$ cat src/rtl/booth_r16_pkg.sv
// Shared types and helpers for the radix-16 Booth sequential multiplier.
package booth_r16_pkg;

  typedef enum logic [1:0] {
    IDLE = 2'd0,
    CALC = 2'd1,
    DONE = 2'd2
  } state_t;

  localparam int WIN_W = 5;
  // Widest product supported; callers size-cast the result down to 2*LENGTH.
  localparam int MAX_W = 128;

  function automatic logic [MAX_W-1:0] sext_shift(input logic signed [MAX_W-1:0] pp,
                                                  input logic [7:0]              k);
    return pp <<< {k, 2'b00};
  endfunction

endpackage

$ cat src/rtl/booth_r16_seq_ctrl_if.sv
// Operand/product handshake bundle; directions named from the controller's side.
interface booth_r16_seq_ctrl_if #(
  parameter int LENGTH = 8
);
  logic                  valid_i;
  logic                  ready_o;
  logic [LENGTH-1:0]     a_i;
  logic [LENGTH-1:0]     b_i;
  logic                  valid_o;
  logic                  ready_i;
  logic [2*LENGTH-1:0]   p_o;
  logic                  busy_o;

  modport master (
    output valid_i, a_i, b_i, ready_i,
    input  ready_o, valid_o, p_o, busy_o
  );

  modport slave (
    input  valid_i, a_i, b_i, ready_i,
    output ready_o, valid_o, p_o, busy_o
  );
endinterface

$ cat src/rtl/Booth_Ctrl.sv
// Radix-16 Booth digit decode of one 5-bit window and partial product a*d, d in -8..+8.
module Booth_Ctrl
  import booth_r16_pkg::*;
#(
  parameter int LENGTH = 8
) (
  input  logic [LENGTH-1:0] a_i,
  input  logic [WIN_W-1:0]  b_i,
  output logic [LENGTH+3:0] bo_o
);

  logic signed [4:0]        d;
  logic signed [LENGTH+3:0] a_ext;
  logic signed [LENGTH+3:0] d_ext;

  // d = -8*b4 + 4*b3 + 2*b2 + b1 + b0: the upper four bits read as a signed nibble.
  assign d     = $signed({b_i[4], b_i[4:1]}) + $signed({4'b0000, b_i[0]});
  assign a_ext = {{4{a_i[LENGTH-1]}}, a_i};
  assign d_ext = {{(LENGTH-1){d[4]}}, d};
  assign bo_o  = a_ext * d_ext;

endmodule

$ cat src/rtl/booth_r16_seq_ctrl.sv
// Sequential radix-16 Booth multiplier: one window per cycle, product after NWIN+1 cycles.
module booth_r16_seq_ctrl
  import booth_r16_pkg::*;
#(
  parameter int LENGTH = 8
) (
  input  logic                 clk_i,
  input  logic                 rst_i,
  booth_r16_seq_ctrl_if.slave  bus
);

  localparam int NWIN = LENGTH / 4;
  localparam int PW   = 2 * LENGTH;
  localparam int KW   = (NWIN > 1) ? $clog2(NWIN) : 1;
  localparam logic [KW-1:0] K_LAST = KW'(NWIN - 1);

  if (LENGTH < 8 || (LENGTH % 4) != 0 || PW > MAX_W) begin : g_bad_length
    $error("booth_r16_seq_ctrl: LENGTH must be a multiple of 4, at least 8");
  end

  state_t              state_q, state_d;
  logic [LENGTH-1:0]   a_q, a_d, b_q, b_d;
  logic [KW-1:0]       k_q, k_d;
  logic [PW-1:0]       acc_q, acc_d, p_q, p_d;
  logic [LENGTH:0]     b_ext;
  logic [WIN_W-1:0]    win;
  logic [LENGTH+3:0]   pp;
  logic [MAX_W-1:0]    pp_w;
  logic                accept;

  // b[-1] = 0 appended below the LSB so window k starts at bit 4k of b_ext.
  assign b_ext = {b_q, 1'b0};
  assign win   = b_ext[{k_q, 2'b00} +: WIN_W];
  assign pp_w  = {{(MAX_W-LENGTH-4){pp[LENGTH+3]}}, pp};

  Booth_Ctrl #(.LENGTH(LENGTH)) u_booth (
    .a_i  (a_q),
    .b_i  (win),
    .bo_o (pp)
  );

  always_comb begin
    state_d     = state_q;
    a_d         = a_q;
    b_d         = b_q;
    k_d         = k_q;
    acc_d       = acc_q;
    p_d         = p_q;
    accept      = 1'b0;
    bus.ready_o = 1'b0;
    bus.valid_o = 1'b0;
    bus.busy_o  = 1'b0;
    case (state_q)
      IDLE: begin
        bus.ready_o = 1'b1;
        accept      = bus.valid_i;
      end
      CALC: begin
        bus.busy_o = 1'b1;
        acc_d      = acc_q + PW'(sext_shift(pp_w, 8'(k_q)));
        k_d        = k_q + KW'(1);
        if (k_q == K_LAST) begin
          state_d = DONE;
          p_d     = acc_d;
          k_d     = '0;
        end
      end
      DONE: begin
        // Accepting a new pair in the same cycle the product leaves avoids an IDLE bubble.
        bus.valid_o = 1'b1;
        bus.ready_o = bus.ready_i;
        if (bus.ready_i) begin
          accept = bus.valid_i;
          if (!bus.valid_i) state_d = IDLE;
        end
      end
      default: state_d = IDLE;
    endcase
    if (accept) begin
      a_d     = bus.a_i;
      b_d     = bus.b_i;
      acc_d   = '0;
      k_d     = '0;
      state_d = CALC;
    end
  end

  always_ff @(posedge clk_i or posedge rst_i) begin
    if (rst_i) begin
      state_q <= IDLE;
      a_q     <= '0;
      b_q     <= '0;
      k_q     <= '0;
      acc_q   <= '0;
      p_q     <= '0;
    end else begin
      state_q <= state_d;
      a_q     <= a_d;
      b_q     <= b_d;
      k_q     <= k_d;
      acc_q   <= acc_d;
      p_q     <= p_d;
    end
  end

  assign bus.p_o = p_q;

endmodule

$ cat src/flat_wrapper.sv
// flat-port wrapper written by rule: the top's interface ports become plain ports
module booth_r16_seq_ctrl_flat import booth_r16_pkg::*;
#(
  parameter int LENGTH = 8
)
  (clk_i, rst_i, bus_valid_i, bus_a_i, bus_b_i, bus_ready_i, bus_ready_o, bus_valid_o, bus_p_o, bus_busy_o);
  booth_r16_seq_ctrl_if #(.LENGTH(LENGTH)) bus_i ();
  input  logic clk_i;
  input  logic rst_i;
  input wire logic [$bits(bus_i.valid_i)-1:0] bus_valid_i;
  input wire logic [$bits(bus_i.a_i)-1:0] bus_a_i;
  input wire logic [$bits(bus_i.b_i)-1:0] bus_b_i;
  input wire logic [$bits(bus_i.ready_i)-1:0] bus_ready_i;
  output wire logic [$bits(bus_i.ready_o)-1:0] bus_ready_o;
  output wire logic [$bits(bus_i.valid_o)-1:0] bus_valid_o;
  output wire logic [$bits(bus_i.p_o)-1:0] bus_p_o;
  output wire logic [$bits(bus_i.busy_o)-1:0] bus_busy_o;
  assign bus_i.valid_i = bus_valid_i;
  assign bus_i.a_i = bus_a_i;
  assign bus_i.b_i = bus_b_i;
  assign bus_i.ready_i = bus_ready_i;
  assign bus_ready_o = bus_i.ready_o;
  assign bus_valid_o = bus_i.valid_o;
  assign bus_p_o = bus_i.p_o;
  assign bus_busy_o = bus_i.busy_o;
  booth_r16_seq_ctrl #(.LENGTH(LENGTH)) u_core (.clk_i(clk_i), .rst_i(rst_i), .bus(bus_i));
endmodule
$ cat config.mk
export PLATFORM = asap7
export DESIGN_NAME = booth_r16_seq_ctrl_flat
export DESIGN_NICKNAME = d
export VERILOG_FILES = /design/src/rtl/booth_r16_pkg.sv /design/src/rtl/booth_r16_seq_ctrl_if.sv /design/src/rtl/Booth_Ctrl.sv /design/src/rtl/booth_r16_seq_ctrl.sv /design/src/flat_wrapper.sv
export SDC_FILE = /design/constraint.sdc
export NUM_CORES = 1
export LEC_CHECK = 0
export ABC_CLOCK_PERIOD_IN_PS = 1850
export CORE_MARGIN = 1.2
export CORE_UTILIZATION = 35
export CORNER = BC
export CTS_BUF_LIST = BUFx4_ASAP7_75t_R
export DETAILED_ROUTE_END_ITERATION = 8
export DONT_BUFFER_PORTS = 1
export PLACE_DENSITY = 0.5
export RECOVER_POWER = 50
export SLEW_MARGIN = 0
export SYNTH_ARGS = -nofsm -noshare
export SYNTH_HDL_FRONTEND = slang
export SYNTH_SLANG_ARGS = --single-unit
$ cat constraint.sdc
# times in ps, capacitances in fF
create_clock -name clk_i -period 1850 [get_ports clk_i]
set_input_delay 0 -clock clk_i [delete_from_list [all_inputs] [get_ports clk_i]]
set_output_delay 0 -clock clk_i [all_outputs]
set_load 1 [all_outputs]
# Word-level counts from Yosys, hierarchy flattened
# Index checks and enable logic that the tools add are counted.
dict set report word_totals {
  ff_bits 51
  wordCells 37
  output_inout_bits 19
  input_bits 20
}
dict set report op_classes {
  mux 15
  shift 2
  mul 1
  n_eq_ne 6
  reduce_logical 4
  addsub 3
}
# op n
set op_table {}
lappend op_table {{16-bit 2-to-1 mux} 2}
lappend op_table {{16-bit adder} 1}
lappend op_table {{12-bit by 3-bit <<< shifter with 16-bit output} 1}
lappend op_table {{8-bit by 5-bit multiplier with 12-bit output} 1}
lappend op_table {{9-bit by 4-bit indexed part select with 5-bit output} 1}
lappend op_table {{2-bit 2-to-1 mux} 4}
lappend op_table {{1-bit 2-to-1 mux} 6}
lappend op_table {{3-bit by 2-bit != test with 1-bit output, second input constant} 2}
lappend op_table {{2-bit one-hot mux with 3 select lines} 1}
lappend op_table {{4-bit by 2-bit adder with 5-bit output} 1}
lappend op_table {{1-bit one-hot mux with 2 select lines} 2}
lappend op_table {{4-bit AND reduction} 1}
lappend op_table {{3-bit by 1-bit != test with 1-bit output, second input constant} 1}
lappend op_table {{2-bit by 1-bit equality test with 1-bit output, second input constant} 1}
lappend op_table {{2-bit equality test, second input constant} 1}
lappend op_table {{2-bit logical NOT} 1}
lappend op_table {{2-bit by 1-bit != test with 1-bit output, second input constant} 1}
lappend op_table {{2-bit AND reduction} 1}
lappend op_table {{2-bit nonzero test} 1}
lappend op_table {{1-bit adder, second input constant} 1}

# Depth between registers and ports, before layout
# Gate-level depths: netlist of the first run.
dict set report logic_depth {
  word_depth 7
  mapped_depth 29
  depth_no_buf 25
}

# Cells and area by module
# Synthesis of the first run repeated with hierarchy kept, for this count alone.
dict set report unflattened {
  hier_cells 622
  area_unflattened_um2 78.193
}
# mod seq_area_each_um2 instances cells_each area_per_inst_um2
set modules_own_cells {}
lappend modules_own_cells {booth_r16_seq_ctrl 19.333 1 397 53.407}
lappend modules_own_cells {Booth_Ctrl 0.000 1 225 24.786}

# Worst setup path before layout of the first run
# Ideal clock, no wire load.
dict set report synth_path {
  kind {reg2reg}
  startpoint {reg u_core.b_q[5]}
  endpoint {reg u_core.p_q[15], in the netlist u_core.bus.p_o[15]}
  path_stages_with_launch 28
  period_less_slack_ps 656.5
  path_buffers 3
  path_slack_ps 1193.5
  setup_ps 14.8
  required_ps 1835.2
  arrival_time_ps 641.7
  cell_sequence {DFFASRHQNx1 BUFx6f OR5x1 BUFx6f NAND2x1 BUFx2 OAI21x1 AO22x1 XNOR2x2 FAx1 INVx1 FAx1 INVx1 FAx1 OAI21x1 FAx1 INVx1 FAx1 INVx1 FAx1 OA21x2 AO22x1 MAJx2 OAI21x1 MAJx2 AO211x2 AND4x2 OA31x2}
}
dict set report synth_via {
  elab_chain_cells 5
}
# item line_no
set synth_rtl {}
lappend synth_rtl {{start, declared} booth_r16_seq_ctrl.sv:22} ;# logic [LENGTH-1:0] a_q, a_d, b_q, b_d;
lappend synth_rtl {{start signal, assigned} booth_r16_seq_ctrl.sv:92} ;# b_q <= '0;
lappend synth_rtl {{start signal, assigned} booth_r16_seq_ctrl.sv:99} ;# b_q <= b_d;
lappend synth_rtl {{9-bit by 4-bit indexed part select with 5-bit output} booth_r16_seq_ctrl.sv:33} ;# assign win = b_ext[{k_q, 2'b00} +: WIN_W];
lappend synth_rtl {{4-bit by 2-bit adder with 5-bit output} Booth_Ctrl.sv:17} ;# assign d = $signed({b_i[4], b_i[4:1]}) + $signed({4'b0000, b_i[0]});
lappend synth_rtl {{8-bit by 5-bit multiplier with 12-bit output} Booth_Ctrl.sv:20} ;# assign bo_o = a_ext * d_ext;
lappend synth_rtl {{12-bit by 3-bit <<< shifter with 16-bit output} booth_r16_pkg.sv:16} ;# return pp <<< {k, 2'b00};
lappend synth_rtl {{16-bit adder} booth_r16_seq_ctrl.sv:60} ;# acc_d = acc_q + PW'(sext_shift(pp_w, 8'(k_q)));
lappend synth_rtl {{end signal, assigned} booth_r16_seq_ctrl.sv:102} ;# p_q <= p_d;
lappend synth_rtl {{end, declared} booth_r16_seq_ctrl.sv:24} ;# logic [PW-1:0] acc_q, acc_d, p_q, p_d;
# No other way between the ends.
# A chain may end at the register's enable or synchronous reset.

# Worst setup path after layout of the first run
dict set report layout_path {
  startpoint {reg u_core.k_q}
  endpoint {reg u_core.p_q[15], in the netlist u_core.bus.p_o[15]}
}
dict set report layout_via {
  elab_chain_cells 5
  elab_cells_between_ends 6
  cone_classes {add/sub (2); mul (1); shift (2); reduce/logical (1)}
}
# item line_no
set layout_rtl {}
lappend layout_rtl {{start, declared} booth_r16_seq_ctrl.sv:23} ;# logic [KW-1:0] k_q, k_d;
lappend layout_rtl {{start signal, assigned} booth_r16_seq_ctrl.sv:100} ;# k_q <= k_d;
lappend layout_rtl {{9-bit by 4-bit indexed part select with 5-bit output} booth_r16_seq_ctrl.sv:33}
lappend layout_rtl {{4-bit by 2-bit adder with 5-bit output} Booth_Ctrl.sv:17}
lappend layout_rtl {{8-bit by 5-bit multiplier with 12-bit output} Booth_Ctrl.sv:20}
lappend layout_rtl {{12-bit by 3-bit <<< shifter with 16-bit output} booth_r16_pkg.sv:16}
lappend layout_rtl {{16-bit adder} booth_r16_seq_ctrl.sv:60}
# Several ways; a longest one is shown, not always the timed one.

==> impl_metrics.yaml, run 1 <==
status:
  outcome: "complete, no violations"
place:
  place_congestion: 0.538
  io_buffers: 0
  post_placement_worst_setup_slack_ps: 1077
  hpwl_mm: 1.21
die:
  die_h_um: 17.4
  rows: 55
  initial_core_util_pct: 35.6
  die_width_um: 17.4
  pin_count: 39
  design.core.area_um2: 222
  die-area_um2: 304
setup_path:
  worstSetupPathType: "reg2reg"
  worst-endpoint-arrival_ps: 815
  critPathLaunchType: "flop"
  worst-path-max-fanout: 39
  worstSetupEndpointType: "flop"
  cp.required_ps: 1883
layout:
  final_nets: 748
  diodes_inserted: 0
  layout_cell_share_with_drive_strength_beyond_1_pct: 38.6
  postLayoutCoreUtil_pct: 39.5
  area.growth.synth_to_final_pct: 10.7
clock_network:
  clock_tree.buffer_depth: 2
  tritoncts.num_buffers: 5
  post_cts.repair.setup_buffers: 0
  clock_sink_count: 51
  cts_root_buffer: "BUFx4"
  cts_max_level: 2
  tritoncts: "built"
  worstSkewPairLatency_ps: 48
  path_clk_slew_ps: 26
timing:
  fin_crit_ps: 781
  slew_violations: 0
  worst_setup_skew_after_layout_ps: 4.96
  max_freq_ghz: 1.28
  fin_hold_ws_ps: 2.53
  slew_headroom_pct: 49.4
  setup_repair_after_global_routing_missed_its_margin: "false"
  final.setup.tns_ps: 0
  worst_pin_slew_ps: 162
  timing.final.setup_violations: 0
  report.final.hold_viol_count: 0
  worst_slack_ps: 1069
  timing.final.crit_share_pct: 42.2
synth:
  synth.area.top_cells: "DFFASRHQNx1 24%, XNOR2x2 6.7%, OA21x2 5.8%, FAx1 5.7%, AO21x1 4.3%"
  yosys.cell_types.count: 49
  syn_warnings: 1
  yosysTopAreaCellShare_pct: 24.4
  synthCells: 607
  synthDominantAreaCellType: "DFFASRHQNx1"
  synth.ff_latch_count: 51
  synth.cell_area_um2: 79.2
  yosys.cell_count.top_type: "INVx1"
  postSynthAreaPerCell_um2: 0.130
  yosys_most_used_dff: "DFFASRHQNx1"
  seq_area_frac_synth_pct: 24.4
  ys_top_cells_by_count: "73 x INVx1, 51 x DFFASRHQNx1, 45 x OA21x2, 39 x AO21x1, 38 x NOR2x1"
  async_reset_ff_share_pct: 100
detailed_routing:
  number_of_drc_violations_after_detailed_routing: 0
  detailroute.wirelength.m3_um: 826
  postRouteAntennaNets: 0
  dr_wl_m4_um: 100
  routedWlPerCell_um: 1.92
  routed-via-count: 5552
  wl_m2_um: 623
  dr.pass1.iters: 4
  initialDrtViolationCount: 138
  route.final.wire_length_mm: 1.57
  drt-vias-per-instance: 6.80
global_routing:
  grt_pass1_wl_mm: 2.54
  largest_net_degree_at_the_start_of_global_routing: 40
  grt_util_m4_pct: 1.43
  use_m2_pct: 14.4
  globalRoute.totalOverflow: 0
  top_usage_layer: "M2"
  grt_util_all_layers_pct: 6.33
  grt.m3_usage_pct: 13.8
  first_global_vias: 5151
worst_hold_path:
  min_path_type: "in2reg"
run:
  maxCapViolCount: 0
path summary, 6_finish.rpt:
path / from / to / slack, ps / depth (start not counted)
max: u_core.k_q / u_core.bus.p_o[15] / 1069 / 25
min: bus_ready_i / u_core.state_q[1] / 3 / 6
max reg2reg: u_core.k_q / u_core.bus.p_o[15] / 1069 / 25
min reg2reg: u_core.acc_q[1] / u_core.acc_q[1] / 47 / 2
max in group asynchronous: rst_i / u_core.a_q[0] / 1764 / 7
min in group asynchronous: rst_i / u_core.bus.p_o[4] / 14 / 6
final cells by class:
type                            count  area [um2]
Clock buffer                        6       0.612
Clock inverter                      2       0.190
Fill cell                        1132         134
Inverter                           74        3.30
Multi-Input combinational cell    443        52.9
Sequential cell                    51        19.3
Tap cell                          110        3.21
Tie cell                           51        2.23
Timing Repair Buffer               80        5.85
flip-flops by register name, summed over array words and instances, names as in the netlist:
signal          flops
u_core.bus.p_o     16
u_core.a_q          8
u_core.state_q      2
u_core.k_q          1
u_core.b_q          8
u_core.acc_q       16
stage by stage:
step	cells	cell area [um2]
after detailed placement	731	81.2
after floorplan	657	81.4
after global placement	731	81.2
final	817	87.6
after CTS	817	87.7
after global routing	817	87.6
cell families (layout without fill, tap and decap cells):
family | Yosys count | in the layout | share of synthesized area [%]
AO/OA/AOI/OAI | 169 | 169 | 26.0
XOR/XNOR | 47 | 47 | 9.61
adder cells (fa/ha/maj) | 37 | 37 | 8.16
buffers and inverters | 112 | 162 | 8.69
flip-flops | 51 | 51 | 24.4
other | 1 | 51 | 0.0552
AND/OR/NAND/NOR | 190 | 190 | 23.1
routing by layer:
metal | vias up | share of wire (%)
M1 | 2153 | -
M6 | 0 | 0
M3 | 226 | 53
M4 | 28 | 6.4
M7 | - | 0
M2 | 3145 | 40
M5 | 0 | 1.3
cells in the final DEF, fill, tap and decap left out, types with 2 or more instances in the layout:
cell type    instances
BUFx2               79
INVx1               73
DFFASRHQNx1         51
TIEHIx1             51
OA21x2              45
AO21x1              39
NOR2x1              38
XNOR2x2             33
OR3x1               33
NAND2x1             28
OR2x2               27
OAI21x1             22
FAx1                22
AND2x2              20
AND3x1              16
MAJx2               15
AOI21x1             10
AO32x1              10
XOR2x2               9
OA31x2               9
NOR3x1               8
BUFx4                6
XNOR2x1              5
AO211x2              4
AOI211x1             4
OA211x2              4
AO221x1              4
OA22x2               3
AND5x1               3
OR5x1                3
AND4x2               3
AO221x2              3
AOI221x1             3
AO31x2               3
AO22x1               3
INVx5                2
NAND3x1              2
OR4x1                2
AND4x1               2
AOI22x1              2
worst max-delay path, cell delays in order, from the launching register on:
cell and delay, ps:
DFFASRHQNx1 42, BUFx3 37, OR5x1 68, NAND2x1 66, OA21x2 29, NOR2x1 7, AO21x1 19, XNOR2x2 22
FAx1 28, INVx1 14, FAx1 94, XOR2x2 44, XNOR2x2 22, OR2x2 14, OA21x2 18, FAx1 14
INVx1 13, FAx1 20, OA21x2 22, AO22x1 19, MAJx2 22, OAI21x1 11, MAJx2 27, AO211x2 25
AND4x2 29, OA31x2 20
repair_timing:
action                    4_1_cts  5_1_grt
resized for setup               0        0
hold buffers                   78        0
hold endpoints to repair       76        0
Power of run 1 is left out: the tool's default activity adds up to more than one toggle a clock period on the data nets, which glitch-free logic cannot reach.
==> run 2: changes to the inputs <==
--- a/config.mk
+++ b/config.mk
@@ -5,14 +5,15 @@
 export SDC_FILE = /design/constraint.sdc
 export NUM_CORES = 1
 export LEC_CHECK = 0
-export ABC_CLOCK_PERIOD_IN_PS = 1850
+export ABC_AREA = 1
+export ABC_CLOCK_PERIOD_IN_PS = 685
 export CORE_MARGIN = 1.2
 export CORE_UTILIZATION = 35
 export CORNER = BC
 export CTS_BUF_LIST = BUFx4_ASAP7_75t_R
 export DETAILED_ROUTE_END_ITERATION = 8
 export DONT_BUFFER_PORTS = 1
-export PLACE_DENSITY = 0.5
+export PLACE_DENSITY = 0.52
 export RECOVER_POWER = 50
 export SLEW_MARGIN = 0
 export SYNTH_ARGS = -nofsm -noshare
==> constraint.sdc (replaced) <==
# times in ps, capacitances in fF
create_clock -name clk_i -period 685 [get_ports clk_i]
set_input_delay 0 -clock clk_i [delete_from_list [all_inputs] [get_ports clk_i]]
set_output_delay 0 -clock clk_i [all_outputs]
set_load 1 [all_outputs]
==> run 2 against run 1 <==
Net effect: largest cell class unchanged; core utilization increased by 2.0 points; via count decreased by 0.20%; cell area increased by 2.0%; synthesized cell count increased by 6.8%; cell count increased by 9.3%; count of clock-buffer cells in the layout unchanged; sequential share of layout area decreased by 0.44 points; maximum frequency increased by 20%; first-iteration DRC count decreased by 36%; non-clock buffer count increased by 19; critical path type unchanged; hold slack improved by 2.3 ps.
==> impl_metrics.yaml, run 2 <==
detailed_routing:
  routedWlPerCell_um: 1.67
  routed-via-count: 5541
  dr.pass1.iters: 4
  number_of_drc_violations_after_detailed_routing: 0
  drt-vias-per-instance: 6.20
  route.final.wire_length_mm: 1.49
  postRouteAntennaNets: 0
  initialDrtViolationCount: 88
timing:
  setup_repair_after_global_routing_missed_its_margin: "false"
  max_freq_ghz: 1.53
  timing.final.setup_violations: 0
  worst_pin_slew_ps: 139
  slew_headroom_pct: 56.7
  slew_violations: 0
  final.setup.tns_ps: 0
  worst_setup_skew_after_layout_ps: 3.99
  timing.final.crit_share_pct: 95.4
  fin_crit_ps: 653
  report.final.hold_viol_count: 0
global_routing:
  globalRoute.totalOverflow: 0
  grt_pass1_wl_mm: 2.53
  grt_util_all_layers_pct: 6.29
  largest_net_degree_at_the_start_of_global_routing: 42
  first_global_vias: 5316
clock_network:
  tritoncts: "built"
  cts_root_buffer: "BUFx4"
  worstSkewPairLatency_ps: 46
  clock_sink_count: 51
  path_clk_slew_ps: 23
  cts_max_level: 2
  clock_tree.buffer_depth: 2
  tritoncts.num_buffers: 5
setup_path:
  worst_r2r_startpoint: "u_core.k_q"
  worstSetupEndpointType: "flop"
  worstSetupPathType: "reg2reg"
  critical-path-max-stage-delay_ps: 53
  setup.worst_path.start: "u_core.k_q"
  worst-path-max-fanout: 10
  critPathSlowestCell: "FAx1"
  worstPathBufferInverterCount: 10
  critPathLaunchType: "flop"
  worst-endpoint-arrival_ps: 684
  cp_top_family: "adder cells"
  cp.required_ps: 716
layout:
  postLayoutCoreUtil_pct: 41.5
  final_nets: 826
  layout_cell_share_with_drive_strength_beyond_1_pct: 22.3
  final-instance-count-excl-fill: 893
  area.growth.synth_to_final_pct: 15.5
  diodes_inserted: 0
  layout_common_cells: "121 x INVx1, 83 x NOR2x1, 79 x BUFx2"
  layout_commonest_cell: "INVx1"
synth:
  postSynthAreaPerCell_um2: 0.119
  synthCells: 648
  yosysTopAreaCellShare_pct: 25.0
  yosys.cell_types.count: 34
  async_reset_ff_share_pct: 100
  synth.cell_area_um2: 77.4
  seq_area_frac_synth_pct: 25.0
  ys_top_cells_by_count: "121 x INVx1, 83 x NOR2x1, 58 x AO21x1, 55 x OAI21x1, 51 x DFFASRHQNx1"
  syn_warnings: 1
  yosys.cell_count.top_type: "INVx1"
  synthDominantAreaCellType: "DFFASRHQNx1"
  yosys_most_used_dff: "DFFASRHQNx1"
  synth.ff_latch_count: 51
  synth.area.top_cells: "DFFASRHQNx1 25%, NOR2x1 9.4%, OAI21x1 8.3%, AOI21x1 7.4%, INVx1 6.8%"
die:
  rows: 54
  die_width_um: 17.3
  initial_core_util_pct: 35.9
  pin_count: 39
  die-area_um2: 298
  design.core.area_um2: 216
  die_h_um: 17.3
place:
  place_congestion: 0.539
  place_inst: 794
  hpwl_mm: 1.19
  io_buffers: 0
run:
  maxCapViolCount: 0
worst_hold_path:
  source_of_the_worst_hold_timing_path: "bus_valid_i"
  min_path_type: "in2reg"
status:
  outcome: "complete, no violations"
## run 2: cell count changes after synthesis, moves of 19 or more
cell / before / now
OA21x2: 45 / 3
AOI21x1: 10 / 49
INVx1: 73 / 121
OR2x2: 27 / 1
AO21x1: 39 / 58
NAND2x1: 28 / 49
OAI21x1: 22 / 55
XNOR2x2: 33 / 5
NOR2x1: 38 / 83
OR3x1: 33 / 0
## run 2: timing repair
action	in CTS	in global routing
hold buffers	78	0
gates resized for setup	0	2
endpoints found under the hold margin	69	0
setup endpoints to repair	4	4
pin swaps	1	4
setup buffers	2	11
## run 2: cell type report
class / instances / area [um2]
Tie cell: 51 / 2.23
Multi-Input combinational cell: 451 / 50.8
Sequential cell: 51 / 19.3
Fill cell: 1135 / 126
Timing Repair Buffer: 99 / 7.60
Inverter: 125 / 5.58
Clock inverter: 2 / 0.146
Clock buffer: 6 / 0.612
Tap cell: 108 / 3.15
## run 2: path summary, 6_finish.rpt
kind	end	slack, ps	cells after the start
max	u_core.bus.p_o[14]	32	34
min	u_core.state_q[0]	5	4
max reg2reg	u_core.bus.p_o[14]	32	34
min reg2reg	u_core.acc_q[12]	47	1
max in group asynchronous	u_core.a_q[3]	601	6
min in group asynchronous	u_core.k_q	19	5
## run 2: cell families after synthesis
logic type	synth area share [%]
other cells	0.0565
xor+xnor	7.31
compound gates	25.6
fa+ha+maj	5.97
flops	25.0
simple gates	26.6
buf+inv	9.49
## run 2: tightest hold or removal path: cells and delay by family
family,cells,cell delay [ps]
buf+inv,3,46
compound gates,1,18
## run 2: stage by stage
step	hold WS, ps	area (um2)	worst slack (ps)
finish	4.85	89.4	31.8
global route	4.66	89.4	0.0405
CTS	2.74	88.3	20.5
detailed placement	3.24	81.7	0.558
global placement	3.15	81.7	16.1
floorplan	2.92	79.6	19.7
## run 2: routing by layer
layer	part of all wire [%]	vias up	wire length (um)	GRT usage (%)
M5	1.7	0	25	1.01
M7	0	-	0	0
M1	-	2231	-	-
M6	0	0	0	0
M3	53	156	783	13.6
M4	5.2	27	77	1.49
M2	40	3127	601	14.3
Power of run 2 is left out for the same reason.
